==> config.mk <==
export PLATFORM = asap7
export DESIGN_NAME = lstm_feature_sequencer
export DESIGN_NICKNAME = d
export VERILOG_FILES = /design/src/rtl/lstm_feature_sequencer.sv
export SDC_FILE = /design/constraint.sdc
export NUM_CORES = 1
export LEC_CHECK = 0
export BUFFER_PORTS_ARGS = -buffer_cell BUFx2_ASAP7_75t_R
export CAP_MARGIN = 30
export CORE_UTILIZATION = 40
export CORNER = TC
export CTS_CLUSTER_DIAMETER = 10
export DETAILED_ROUTE_END_ITERATION = 10
export GPL_TIMING_DRIVEN = 0
export PLACE_DENSITY_LB_ADDON = 0.3
export SLEW_MARGIN = 20
export SYNTH_ARGS = -nofsm -noshare
export SYNTH_HDL_FRONTEND = slang
export SYNTH_SLANG_ARGS = --single-unit
==> constraint.sdc <==
# times in ps, capacitances in fF
create_clock -name clk -period 280 [get_ports clk]
set_clock_uncertainty 10 [all_clocks]
set_input_delay 56 -clock clk [delete_from_list [all_inputs] [get_ports clk]]
set_output_delay 56 -clock clk [all_outputs]
set_load 0.5 [all_outputs]
==> src/rtl/lstm_feature_sequencer.sv <==
// lstm_feature_sequencer
// Streams one time step of feature words (INPUT_SIZE beats) from the feature
// memory to the LSTM core for each core request. After TIME_STEP steps it
// waits for the core's classification result.
// Build option: define LSTM_SEQ_TIMEOUT_EN to add a watchdog on the result wait.
module lstm_feature_sequencer #(
   parameter int unsigned INPUT_SIZE     = 26,
   parameter int unsigned TIME_STEP      = 148,
   parameter int unsigned D_WL           = 24,
   parameter int unsigned ADDR_W         = 12,
   parameter int unsigned TIMEOUT_CYCLES = 65535
) (
   input  logic              clk,
   input  logic              rst,
   input  logic              start,
   input  logic              abort,
   output logic              mem_rd_en,
   output logic [ADDR_W-1:0] mem_addr,
   input  logic [D_WL-1:0]   mem_rd_data,
   input  logic              w_x_en,
   output logic              f_in_valid,
   output logic [D_WL-1:0]   feature_in,
   input  logic              o_valid,
   input  logic              result,
   output logic              busy,
   output logic              done,
   output logic              result_out,
   output logic [7:0]        frame_idx,
   output logic              overrun,
   output logic              timeout
);

   localparam int unsigned       BEAT_W    = (INPUT_SIZE > 1) ? $clog2(INPUT_SIZE) : 1;
   localparam logic [BEAT_W-1:0] LAST_BEAT = BEAT_W'(INPUT_SIZE - 1);
   localparam logic [ADDR_W-1:0] LAST_ADDR = ADDR_W'(INPUT_SIZE * TIME_STEP - 1);
   localparam logic [7:0]        LAST_STEP = 8'(TIME_STEP - 1);

   // Reject parameter sets that the address, step or watchdog counters cannot hold.
   if ((INPUT_SIZE * TIME_STEP > (2 ** ADDR_W)) || (TIME_STEP > 255) ||
       (INPUT_SIZE == 0) || (TIMEOUT_CYCLES == 0)) begin : g_param_check
      $error("lstm_feature_sequencer: unsupported parameter combination");
   end

   typedef enum logic [2:0] {
      IDLE,
      WAIT_REQ,
      STREAM,
      WAIT_RESULT,
      FINISH
   } state_t;

   state_t            state_q, state_d;
   logic              wx_q;
   logic              req;
   logic [ADDR_W-1:0] addr_q, addr_d;
   logic [BEAT_W-1:0] beat_q, beat_d;
   logic [7:0]        frame_idx_q, frame_idx_d;
   logic              overrun_q, overrun_d;
   logic              result_out_q, result_out_d;
   logic              f_valid_q;
   logic              tmo_hit;

   // A request is a rising edge of w_x_en; a held level counts once.
   assign req = w_x_en & ~wx_q;

   // Next-state, address/beat counters and status flags; abort wins over everything.
   always_comb begin
      state_d      = state_q;
      addr_d       = addr_q;
      beat_d       = beat_q;
      frame_idx_d  = frame_idx_q;
      overrun_d    = overrun_q;
      result_out_d = result_out_q;
      if (abort) begin
         state_d = IDLE;
      end else begin
         case (state_q)
            IDLE: begin
               if (start) begin
                  state_d      = WAIT_REQ;
                  addr_d       = '0;
                  beat_d       = '0;
                  frame_idx_d  = '0;
                  overrun_d    = 1'b0;
                  result_out_d = 1'b0;
               end
            end
            WAIT_REQ: begin
               if (req) begin
                  state_d = STREAM;
                  beat_d  = '0;
               end
            end
            STREAM: begin
               if (req) overrun_d = 1'b1;
               // Address runs contiguously across steps and parks on the final word.
               if (addr_q != LAST_ADDR) addr_d = addr_q + 1'b1;
               if (beat_q == LAST_BEAT) begin
                  beat_d      = '0;
                  frame_idx_d = frame_idx_q + 8'd1;
                  state_d     = (frame_idx_q == LAST_STEP) ? WAIT_RESULT : WAIT_REQ;
               end else begin
                  beat_d = beat_q + 1'b1;
               end
            end
            WAIT_RESULT: begin
               if (req) overrun_d = 1'b1;
               if (o_valid) begin
                  state_d      = FINISH;
                  result_out_d = result;
               end else if (tmo_hit) begin
                  state_d      = FINISH;
                  result_out_d = 1'b0;
               end
            end
            FINISH: begin
               state_d = IDLE;
            end
            default: begin
               state_d = IDLE;
            end
         endcase
      end
   end

   // State and datapath registers.
   always_ff @(posedge clk) begin
      if (rst) begin
         state_q      <= IDLE;
         wx_q         <= 1'b0;
         addr_q       <= '0;
         beat_q       <= '0;
         frame_idx_q  <= '0;
         overrun_q    <= 1'b0;
         result_out_q <= 1'b0;
         f_valid_q    <= 1'b0;
      end else begin
         state_q      <= state_d;
         wx_q         <= w_x_en;
         addr_q       <= addr_d;
         beat_q       <= beat_d;
         frame_idx_q  <= frame_idx_d;
         overrun_q    <= overrun_d;
         result_out_q <= result_out_d;
         f_valid_q    <= mem_rd_en & ~abort;
      end
   end

`ifdef LSTM_SEQ_TIMEOUT_EN
   localparam int unsigned TMO_W = $clog2(TIMEOUT_CYCLES + 1);

   logic [TMO_W-1:0] tmo_cnt_q, tmo_cnt_d;
   logic             timeout_q, timeout_d;

   assign tmo_hit = (tmo_cnt_q == TMO_W'(TIMEOUT_CYCLES - 1));

   // Watchdog counts cycles spent in WAIT_RESULT; timeout is sticky until start.
   always_comb begin
      tmo_cnt_d = '0;
      timeout_d = timeout_q;
      if (!abort) begin
         if (state_q == WAIT_RESULT) tmo_cnt_d = tmo_cnt_q + 1'b1;
         if ((state_q == IDLE) && start) timeout_d = 1'b0;
         if ((state_q == WAIT_RESULT) && !o_valid && tmo_hit) timeout_d = 1'b1;
      end
   end

   // Watchdog registers.
   always_ff @(posedge clk) begin
      if (rst) begin
         tmo_cnt_q <= '0;
         timeout_q <= 1'b0;
      end else begin
         tmo_cnt_q <= tmo_cnt_d;
         timeout_q <= timeout_d;
      end
   end

   assign timeout = timeout_q;
`else
   assign tmo_hit = 1'b0;
   assign timeout = 1'b0;
`endif

   assign mem_rd_en  = (state_q == STREAM);
   assign mem_addr   = addr_q;
   assign f_in_valid = f_valid_q;
   // Memory data is only forwarded on valid beats so feature_in reads 0 otherwise.
   assign feature_in = f_valid_q ? mem_rd_data : '0;
   assign busy       = (state_q != IDLE);
   assign done       = (state_q == FINISH);
   assign result_out = result_out_q;
   assign frame_idx  = frame_idx_q;
   assign overrun    = overrun_q;

endmodule
==> results by group, run 1 <==
Setup path
  • Crit-path max cell delay: 58 ps
  • Slowest stage cell on the critical path: DFFHQNx1
  • Worst Path Max Fanout: 9
  • Setup CP Type: reg2out
  • CP required: 214 ps
  • Crit path capture type: primary output
  • Critical path arrival: 215 ps
  • Ordered list of cells on the worst path: BUFx6f > BUFx4f > AND3x4 > INVx1 > BUFx2
  • CP Launch Type: flip-flop

Yosys
  • Yosys reg bits: 32
  • Mapped cell area: 31.1 um2
  • Area leader, netlist: DFFHQNx1
  • Yosys warnings: 1
  • Post-synth top area share: 30.0%
  • Mean Syn Cell Area: 0.117 um2
  • Sequential share of the synthesized area: 30.0%
  • Netlist cell types: 41
  • Top post-synthesis cells by area: DFFHQNx1 (30%), AND2x2 (9.0%), AO21x1 (6.5%), INVx1 (5.5%), AO32x1 (4.5%)
  • Syn nets: 296
  • Cells after synthesis: 265

Detailed routing
  • Detailed Route WL: 791 um
  • M4 WL post-DR: 111 um
  • Drt pass-1 iters: 2
  • WL M3: 335 um
  • Wire length per cell: 1.79 um
  • Routed via count: 2,874
  • Wire length on M2: 308 um
  • Routed Antenna Nets: 0
  • Via density: 6.52
  • Initial DRC count: 37
  • DRC viols: 0

Layout
  • Register area: 9.33 um2
  • Final Core Density: 55.3%
  • Share of cells above drive strength 1: 52.0%
  • N_diodes: 0
  • Layout Area Growth over Synthesis: 34.5%
  • Commonest non-fill, non-tap cell in the layout: BUFx2
  • Commonest cells after routing, fill and taps aside: BUFx2 (90), INVx1 (39), AND2x2 (32), DFFHQNx1 (32), BUFx3 (27)
  • Footprint of the multi-input gates: 18.4 um2
  • Final layout net count: 407
  • Final Cell Area: 41.8 um2
  • Post-Layout Cell Count: 441
  • Fillers: 438

STA
  • Fin crit share: 100%
  • Final hold viol count: 0
  • Max frequency: 3560 MHz
  • Setup repair after global routing missed its margin: yes
  • Slew headroom: 78.2%
  • Setup WS post-layout: -1.04 ps
  • Post-route setup TNS: -1.04 ps
  • Max-slew violation count: 0
  • Tmin final: 281 ps
  • Least-Margin Pin Slew: 69.9 ps
  • Setup Viol. Count Final: 1

Outcome
  • Status: complete, but fails checks
  • Violated checks: setup timing

Clock network
  • CTS sink count: 32
  • H-tree depth: 2
  • Worst-Skew Late Latency: 53 ps
  • CTS Buf Count: 5
  • CTS tree: done
  • Clock Path Buffers: 2
  • Reg clk slew, reported paths: 34 ps
  • Root buffer cell: BUFx2

Place
  • Routability cong.: 0.525
  • Setup WS pre-CTS: 6.96 ps
  • Placed Area: 38.8 um2
  • Placed Cells: 409
  • DP HPWL: 580 um
  • Port bufs: 80

Pwr
  • PD cells: 6760 nW/um2
  • Internal: 0.000205 W
  • Gate power share: 21.3%
  • Sw Share: 27.3%
  • Worst ir drop on vdd: 2.10 mV
  • Clock group share of total power: 30.3%
  • P_sw: 0.0000773 W
  • Seq pwr share: 48.4%
  • Leak: 44.5 nW

Floorplanning
  • Die Span Y: 10.8 um
  • Boundary Pins: 82
  • Die Width: 10.8 um
  • Initial Util: 41.1%
  • Cell row count: 32
  • Core Box Area: 75.6 um2
  • Die ar.: 117 um2

Hold path
  • Hold WC Path Type: in2reg

Global route
  • First-pass GRT wire length: 1.20 mm
  • Vias in the first global route: 2,512
  • Largest net degree at the start of global routing: 11
  • Tot GR Track Use: 8.05%
  • Congestion Overflow GR: 0

Job
  • Max Cap Viol: 0
## synthesized netlist by cell type, drive strengths merged
cell type,count
OR2,6
OA33,1
AND2,32
AO211,1
AND4,6
AOI211,2
OR5,4
INV,41
AO21,26
AND5,5
DFFHQN,32
AO221,1
NOR3,2
AOI221,1
OR3,11
AO31,1
NOR2,13
NAND2,9
OAI21,4
OA21,9
TIELO,1
AO32,12
BUF,14
AOI21,9
OR4,9
AND3,10
OA211,2
OA22,1
## kinds of logic (layout without fill, tap and decap cells)
kind of cell | after synthesis | after routing | synth area share [%]
flip-flops | 32 | 32 | 30.0
AO/OA/AOI/OAI | 70 | 70 | 25.3
other | 1 | 1 | 0.141
AND/OR/NAND/NOR | 107 | 107 | 33.5
buffers and inverters | 55 | 167 | 11.1
## repair_timing
action / CTS / global route
setup buffers: 8 / 17
pin swaps: 3 / 6
gates cloned: 0 / 1
setup endpoints to repair: 2 / 30
resized for setup: 6 / 7
hold buffers: 0 / 0
## power groups by stage
stage | clock, W | sequential (W) | combinational [W]
floorplan | 0 | 0.000143 | 0.0000362
global placement | 0 | 0.000143 | 0.0000505
detailed placement | 0 | 0.000143 | 0.0000506
global route | 0.0000904 | 0.000137 | 0.0000625
CTS | 0.0000867 | 0.000137 | 0.0000548
finish | 0.0000857 | 0.000137 | 0.0000602
## routing by layer
layer	vias to the layer above	part of all wire, %	GRT usage (%)
M1	1147	-	-
M5	0	4.4	2.81
M6	0	0	0
M2	1469	39	18.9
M4	39	14	3.49
M3	219	42	14.3
M7	-	0	0
## sequential cells by signal, indices dropped and copies added (netlist names)
register	cells
beat_q	5
f_in_valid	1
frame_idx	8
mem_addr	12
overrun	1
result_out	1
state_q	3
wx_q	1
## critical path, delay by kind of cell (launching register included)
| kind | cells | cell delay, ps |
|---|---|---|
| buffers and inverters | 4 | 71 |
| flip-flops | 1 | 58 |
| AND/OR/NAND/NOR | 1 | 32 |
## layout make-up
class	instances	share of cell area [%]
Inverter	41	4.46
Timing Repair Buffer	106	19.6
Buffer	12	3.31
Sequential cell	32	22.3
Tie cell	1	0.105
Tap cell	64	4.46
Multi-Input combinational cell	177	44.0
Clock inverter	1	0.174
Clock buffer	7	1.53
## final timing paths
check	start	to	slack, ps	cells past startpoint
setup / recovery	state_q[2]	busy	-1	5
hold / removal	o_valid	state_q[2]	7	2
setup reg to reg	state_q[2]	mem_addr[5]	4	8
hold reg to reg	frame_idx[7]	frame_idx[7]	57	2
## per-stage QoR
step	hold WS (ps)	total power (W)
2_1_floorplan	48.8	0.000179
3_3_place_gp	55.5	0.000193
3_5_place_dp	58.0	0.000193
4_1_cts	5.93	0.000278
5_1_grt	5.20	0.000290
6_report	7.10	0.000283
No activity file was read; power rests on OpenSTA's default activity.
==> run 2: changes to the inputs <==
--- a/config.mk
+++ b/config.mk
@@ -5,6 +5,7 @@
 export SDC_FILE = /design/constraint.sdc
 export NUM_CORES = 1
 export LEC_CHECK = 0
+export ABC_AREA = 1
 export BUFFER_PORTS_ARGS = -buffer_cell BUFx2_ASAP7_75t_R
 export CAP_MARGIN = 30
 export CORE_UTILIZATION = 40
==> run 2 against run 1 <==
Against the previous run:
- the flow still finishes with violations (setup timing)
- synthesized cell count increased by 10%
- cell count increased by 4.3%
- via count decreased by 8.4%
- area after synthesis increased by 5.0%
- total power increased by 0.71%
- utilization decreased by 1.6 points
- critical endpoint is now mem_rd_en
- largest power group unchanged
==> results by group, run 2 <==
Outcome
  • Status: complete, but fails checks
  • Violated checks: setup timing

Hold path
  • Hold WC Path Type: in2reg

Layout
  • Layout Area Growth over Synthesis: 31.4%
  • Commonest non-fill, non-tap cell in the layout: BUFx2
  • Final layout net count: 424 (+4.2%)
  • Fillers: 484 (+11%)
  • Final Core Density: 53.7% (-1.6 points)
  • Commonest cells after routing, fill and taps aside: BUFx2 (86), INVx1 (39), NOR2x1 (34)
  • Final Cell Area: 42.9 um2 (+2.5%)
  • Post-Layout Cell Count: 460 (+4.3%)
  • Max reg flops: 12 (unchanged)
  • N_diodes: 0 (unchanged)
  • Share of cells above drive strength 1: 44.7% (-7.3 points)

Clock network
  • CTS Buf Count: 5 (unchanged)
  • CTS tree: done
  • CTS sink count: 32 (unchanged)
  • Root buffer cell: BUFx2
  • H-tree depth: 2 (unchanged)
  • Clock Path Buffers: 2 (unchanged)
  • Reg clk slew, reported paths: 33 ps (about the same)
  • Worst-Skew Late Latency: 54 ps (about the same)
  • Cts hold-fix bufs: 0 (unchanged)

Setup path
  • Ordered list of cells on the worst path: BUFx6f > NAND2x2 > NOR2x2 > BUFx3
  • CP Launch Type: flip-flop
  • Sum of buffers and inverters on the critical path: 2 (-2)
  • CP required: 214 ps (about the same)
  • Slowest stage cell on the critical path: DFFHQNx1
  • Crit-path max cell delay: 58 ps (about the same)
  • Crit path capture type: primary output
  • Setup CP Type: reg2out
  • Critical path arrival: 215 ps (about the same)
  • CP top delay family: flip-flops
  • Worst Path Max Fanout: 6 (-3)

Global route
  • First-pass GRT wire length: 1.16 mm (-3.8%)
  • Congestion Overflow GR: 0 (unchanged)
  • Tot GR Track Use: 7.24% (-0.81 points)
  • Largest net degree at the start of global routing: 11 (unchanged)
  • Vias in the first global route: 2,510 (-0.080%)

Pwr
  • P_sw: 0.0000859 W (+11%)
  • PD cells: 6640 nW/um2 (-1.8%)
  • Worst ir drop on vdd: 1.88 mV (-10%)
  • Sw Share: 30.2% (+2.8 points)
  • Clock group share of total power: 29.2% (-1.1 points)
  • Leak: 42.4 nW (-4.7%)
  • Overall Power: 0.000285 W (+0.71%)
  • Gate power share: 22.6% (+1.3 points)
  • Seq pwr share: 48.3% (about the same)
  • Internal: 0.000199 W (-3.2%)

Yosys
  • Ys flop type: DFFHQNx1
  • Syn nets: 323 (+9.1%)
  • FFs w/ async S/R, synth: 0% (unchanged)
  • Cells after synthesis: 292 (+10%)
  • Fraction of the mapped netlist area in compound gates: 22.7% (-2.6 points)
  • Largest family of logic cells by synthesized area: simple AND/OR/NAND/NOR gates
  • Simple-gate share of the synthesized area: 38.2% (+4.7 points)
  • Area leader, netlist: DFFHQNx1
  • Top-count cell post-synth: INVx1
  • Sequential share of the synthesized area: 28.6% (-1.4 points)
  • Yosys reg bits: 32 (unchanged)
  • Netlist cell types: 27 (-34%)
  • Adder-cell share of the synthesized area: 0% (unchanged)
  • Top post-synthesis cells by area: DFFHQNx1 (29%), NOR2x1 (9.7%), NAND2x1 (9.1%), AND2x2 (8.3%), AOI21x1 (8.2%)
  • Mapped cell area: 32.6 um2 (+5.0%)
  • Yosys warnings: 1 (unchanged)
  • Mean Syn Cell Area: 0.112 um2 (-4.7%)
  • XOR/XNOR Fraction of Synth Area: 1.97% (+2.0 points)
  • List of most frequent post-synthesis cells: INVx1 (41), NOR2x1 (36), NAND2x1 (34)
  • Post-synth top area share: 28.6% (-1.4 points)

STA
  • Tmin final: 281 ps (+0.226 ps)
  • Post-route setup TNS: -2.55 ps (-1.51 ps)
  • Max-slew violation count: 0 (unchanged)
  • Fin crit share: 100% (about the same)
  • Final hold viol count: 0 (unchanged)
  • Max frequency: 3560 MHz (about the same)
  • Least-Margin Pin Slew: 76.7 ps (+6.77 ps)
  • Setup Viol. Count Final: 3 (+2)
  • Setup WS post-layout: -1.26 ps (-0.226 ps)
  • Slew headroom: 76.0% (-2.1 points)
  • Setup repair after global routing missed its margin: yes

Detailed routing
  • DR top layer: M5
  • Wire length on M2: 305 um (-0.97%)
  • M4 WL post-DR: 86 um (-23%)
  • Drt pass-1 iters: 4 (+2)
  • WL M3: 310 um (-7.5%)
  • DRC viols: 0 (unchanged)
  • Detailed Route WL: 721 um (-8.8%)
  • Wire length per cell: 1.57 um (-13%)
  • Routed Antenna Nets: 0 (unchanged)
  • Via density: 5.72 (-12%)
  • Initial DRC count: 25 (-32%)
  • Routed via count: 2,632 (-8.4%)

Place
  • DP HPWL: 565 um (-2.6%)
  • Placed Cells: 437 (+6.8%)
  • Port bufs: 79 (-1.3%)
  • Placed Area: 40.4 um2 (+4.1%)
  • Routability cong.: 0.532 (+1.4%)

Floorplanning
  • Core Box Area: 79.9 um2 (+5.7%)
  • Cell row count: 33 (+3.1%)
  • Die Width: 11.0 um (+2.0%)
  • Die Span Y: 11.0 um (+2.0%)
  • Initial Util: 40.9% (-0.25 points)
  • Die ar.: 122 um2 (+4.1%)
  • Boundary Pins: 82 (unchanged)

Job
  • Max Cap Viol: 0 (unchanged)
[run 2: cell count changes after synthesis, moves of 6 or more]
cell,delta
NAND2x1,+26
NOR2x1,+24
AOI21x1,+14
AO32x1,-12
OAI21x1,+8
AO21x1,-7
OR4x1,-6
[run 2: worst paths after layout]
| kind | from | end | slack [ps] | depth (start not counted) |
|---|---|---|---|---|
| setup / recovery | state_q[0] | mem_rd_en | -1 | 4 |
| hold reg to reg | beat_q[3] | beat_q[3] | 47 | 1 |
| hold / removal | o_valid | state_q[2] | 6 | 2 |
| setup reg to reg | state_q[0] | mem_addr[1] | -0.7 | 9 |
[run 2: layout make-up]
class	count	area [um2]	area share, %
Clock buffer	7	0.598	1.39
Multi-Input combinational cell	205	20.7	48.4
Tap cell	66	1.92	4.49
Inverter	44	2.01	4.69
Clock inverter	1	0.0729	0.170
Timing Repair Buffer	94	7.16	16.7
Buffer	10	0.991	2.31
Sequential cell	32	9.33	21.8
Tie cell	1	0.0437	0.102
[run 2: routing by layer]
metal	up-vias	track usage, %
M1	1123	-
M2	1330	16.5
M3	152	13.4
M4	27	3.25
M5	0	2.29
M6	0	0
M7	-	0
[run 2: stage by stage]
| stage | hold slack (ps) | worst slack (ps) |
|---|---|---|
| final | 5.91 | -1.26 |
| after global placement | 47.8 | -33.3 |
| after floorplan | 44.6 | 2.35 |
| after CTS | 6.41 | -8.49 |
| after global routing | 3.09 | -10.5 |
| after detailed placement | 48.0 | -30.9 |
[run 2: cells by family after synthesis]
logic type      count (synthesis)
simple gates                  134
xor+xnor                        4
compound gates                 67
other cells                     1
flops                          32
buf+inv                        54
[run 2: timing repair]
action / CTS / global route
cloned: 0 / 1
setup buffers: 8 / 6
endpoints found under the hold margin: 0 / 0
resized for setup: 9 / 9
pin swaps: 6 / 5
endpoints found under the setup margin: 41 / 38
[run 2: power groups by stage]
| stage | Sequential, W | Combinational [W] | Clock (W) |
|---|---|---|---|
| 3_5_place_dp | 0.000143 | 0.0000545 | 0 |
| 5_1_grt | 0.000137 | 0.0000672 | 0.0000880 |
| 4_1_cts | 0.000137 | 0.0000599 | 0.0000834 |
| 3_3_place_gp | 0.000143 | 0.0000542 | 0 |
| 2_1_floorplan | 0.000143 | 0.0000403 | 0 |
| 6_report | 0.000137 | 0.0000642 | 0.0000831 |
==> run 3: changes to the inputs <==
--- a/config.mk
+++ b/config.mk
@@ -8,6 +8,7 @@
 export ABC_AREA = 1
 export BUFFER_PORTS_ARGS = -buffer_cell BUFx2_ASAP7_75t_R
 export CAP_MARGIN = 30
+export CORE_ASPECT_RATIO = 1.4
 export CORE_UTILIZATION = 40
 export CORNER = TC
 export CTS_CLUSTER_DIAMETER = 10
==> run 3 against run 2 <==
Against the previous run:
- the run now ends clean
- sequential power about the same
- maximum frequency up 3.8%
- routed wire length down 1.2%
==> results by group, run 3 (synthesis results as in run 2) <==
Setup path
  • Worst Path Max Fanout: 10 (+4)
  • Crit path capture type: primary output
  • R2R setup slack: 13 ps (+13 ps)
  • Worst Setup SP: state_q[1]
  • CP Launch Type: flip-flop
  • Worst reg2reg path depth: 8 (-1)
  • Setup CP Type: reg2out
  • Reg-to-reg startpoint: state_q[2]
  • Reg2reg end: mem_addr[6]
  • Setup crit end: done
  • Critical path arrival: 205 ps (-10 ps)
  • CP required: 214 ps (about the same)

Floorplanning
  • Boundary Pins: 82 (unchanged)
  • Die ar.: 122 um2 (+0.43%)
  • Die Span Y: 12.7 um (+15%)
  • Die Width: 9.63 um (-13%)
  • Cell row count: 39 (+18%)
  • Core Box Area: 79.6 um2 (-0.33%)
  • Initial Util: 41.0% (+0.13 points)

Detailed routing
  • Drt pass-1 iters: 2 (-2)
  • WL M3: 356 um (+15%)
  • Detailed Route WL: 712 um (-1.2%)
  • Via density: 5.64 (-1.4%)
  • Routed Antenna Nets: 0 (unchanged)
  • Wire length on M2: 260 um (-15%)
  • Routed via count: 2,634 (+0.076%)
  • DRC viols: 0 (unchanged)
  • Initial DRC count: 17 (-32%)
  • Wire length per cell: 1.52 um (-2.7%)
  • DR top layer: M5
  • M4 WL post-DR: 58 um (-33%)

Hold path
  • Worst hold stages: 2 (unchanged)
  • Hold WC Path Type: in2reg

Place
  • Port bufs: 79 (unchanged)
  • Routability cong.: 0.545 (+2.5%)
  • DP HPWL: 570 um (+0.92%)
  • Setup WS pre-CTS: -31.0 ps (-0.138 ps)
  • Placed Area: 40.7 um2 (+0.87%)
  • Placed Cells: 449 (+2.7%)

Global route
  • Vias in the first global route: 2,634 (+4.9%)
  • Largest net degree at the start of global routing: 11 (unchanged)
  • Tot GR Track Use: 7.42% (+0.18 points)
  • First-pass GRT wire length: 1.18 mm (+1.7%)
  • Congestion Overflow GR: 0 (unchanged)

Clock network
  • Cts hold-fix bufs: 0 (unchanged)
  • CTS tree: done
  • CTS sink count: 32 (unchanged)
  • Reg clk slew, reported paths: 34 ps (about the same)
  • Clock Path Buffers: 2 (unchanged)
  • CTS Buf Count: 5 (unchanged)
  • Worst-Skew Late Latency: 53 ps (about the same)
  • Root buffer cell: BUFx2
  • H-tree depth: 2 (unchanged)

STA
  • Setup Viol. Count Final: 0 (-3)
  • Fin crit share: 96.8% (-3.6 points)
  • Least-Margin Pin Slew: 84.6 ps (+7.89 ps)
  • Tmin final: 271 ps (-10.2 ps)
  • Max frequency: 3690 MHz (+3.8%)
  • Slew headroom: 73.6% (-2.5 points)
  • Setup repair after global routing missed its margin: yes
  • Final hold viol count: 0 (unchanged)
  • Max-slew violation count: 0 (unchanged)
  • Setup WS post-layout: 8.92 ps (+10.2 ps)

Layout
  • Share of cells above drive strength 1: 44.0% (-0.71 points)
  • Commonest cells after routing, fill and taps aside: BUFx2 (88), INVx1 (38), NOR2x1 (34)
  • Final Cell Area: 42.9 um2 (unchanged)
  • Commonest non-fill, non-tap cell in the layout: BUFx2
  • Final layout net count: 419 (-1.2%)
  • N_diodes: 0 (unchanged)
  • Final Core Density: 53.8% (+0.18 points)
  • Post-Layout Cell Count: 467 (+1.5%)
  • Max reg flops: 12 (unchanged)
  • Layout Area Growth over Synthesis: 31.4% (unchanged)

Pwr
  • Worst ir drop on vdd: 2.92 mV (+55%)
  • PD cells: 7210 nW/um2 (+8.6%)
  • Leak: 41.9 nW (-1.3%)

Job
  • Max Cap Viol: 0 (unchanged)

Outcome
  • Status: finished clean
[run 3: layer usage]
metal	global-route usage, %	up-vias
M1	-	1113
M2	15.0	1349
M3	15.4	119
M4	2.59	53
M5	3.04	0
M6	0	0
M7	0	-
[run 3: worst min path at each step]
stage | start | to | slack, ps
2_1_floorplan | beat_q[3] | beat_q[3] | 45
3_3_place_gp | beat_q[3] | beat_q[3] | 47
3_5_place_dp | beat_q[3] | beat_q[3] | 46
4_1_cts | w_x_en | wx_q | 9
5_1_grt | w_x_en | wx_q | 7
6_report | w_x_en | wx_q | 10
[run 3: layout make-up]
cell class,count,area (um2)
Fill cell,495,36.7
Multi-Input combinational cell,205,20.7
Sequential cell,32,9.33
Timing Repair Buffer,90,6.74
Tap cell,78,2.27
Inverter,44,2.03
Clock buffer,8,0.991
Buffer,9,0.787
Tie cell,1,0.0437
[run 3: timing repair]
item	4_1_cts	5_1_grt
pin swaps	4	3
setup buffers	8	3
resized for setup	6	8
endpoints found under the setup margin	37	34
[run 3: through the flow]
step	hold slack [ps]	power, W	setup TNS, ps
after global placement	46.6	0.000198	-331
after CTS	8.84	0.000310	-0.687
final	9.97	0.000309	0
after detailed placement	46.4	0.000198	-345
after floorplan	44.6	0.000184	0
after global routing	6.58	0.000318	-10.2
[run 3: critical path, stage by stage, from the launching register on]
cell and delay (ps):
DFFHQNx1 55, BUFx3 27, BUFx6f 26, AND3x1 26, BUFx2 18
[run 3: report_power, final]
group	switching (W)	total, W	internal, W
sequential	0.00000120	0.000138	0.000136
clock	0.0000498	0.000113	0.0000635
combinational	0.0000324	0.0000584	0.0000260
total	0.0000833	0.000309	0.000226
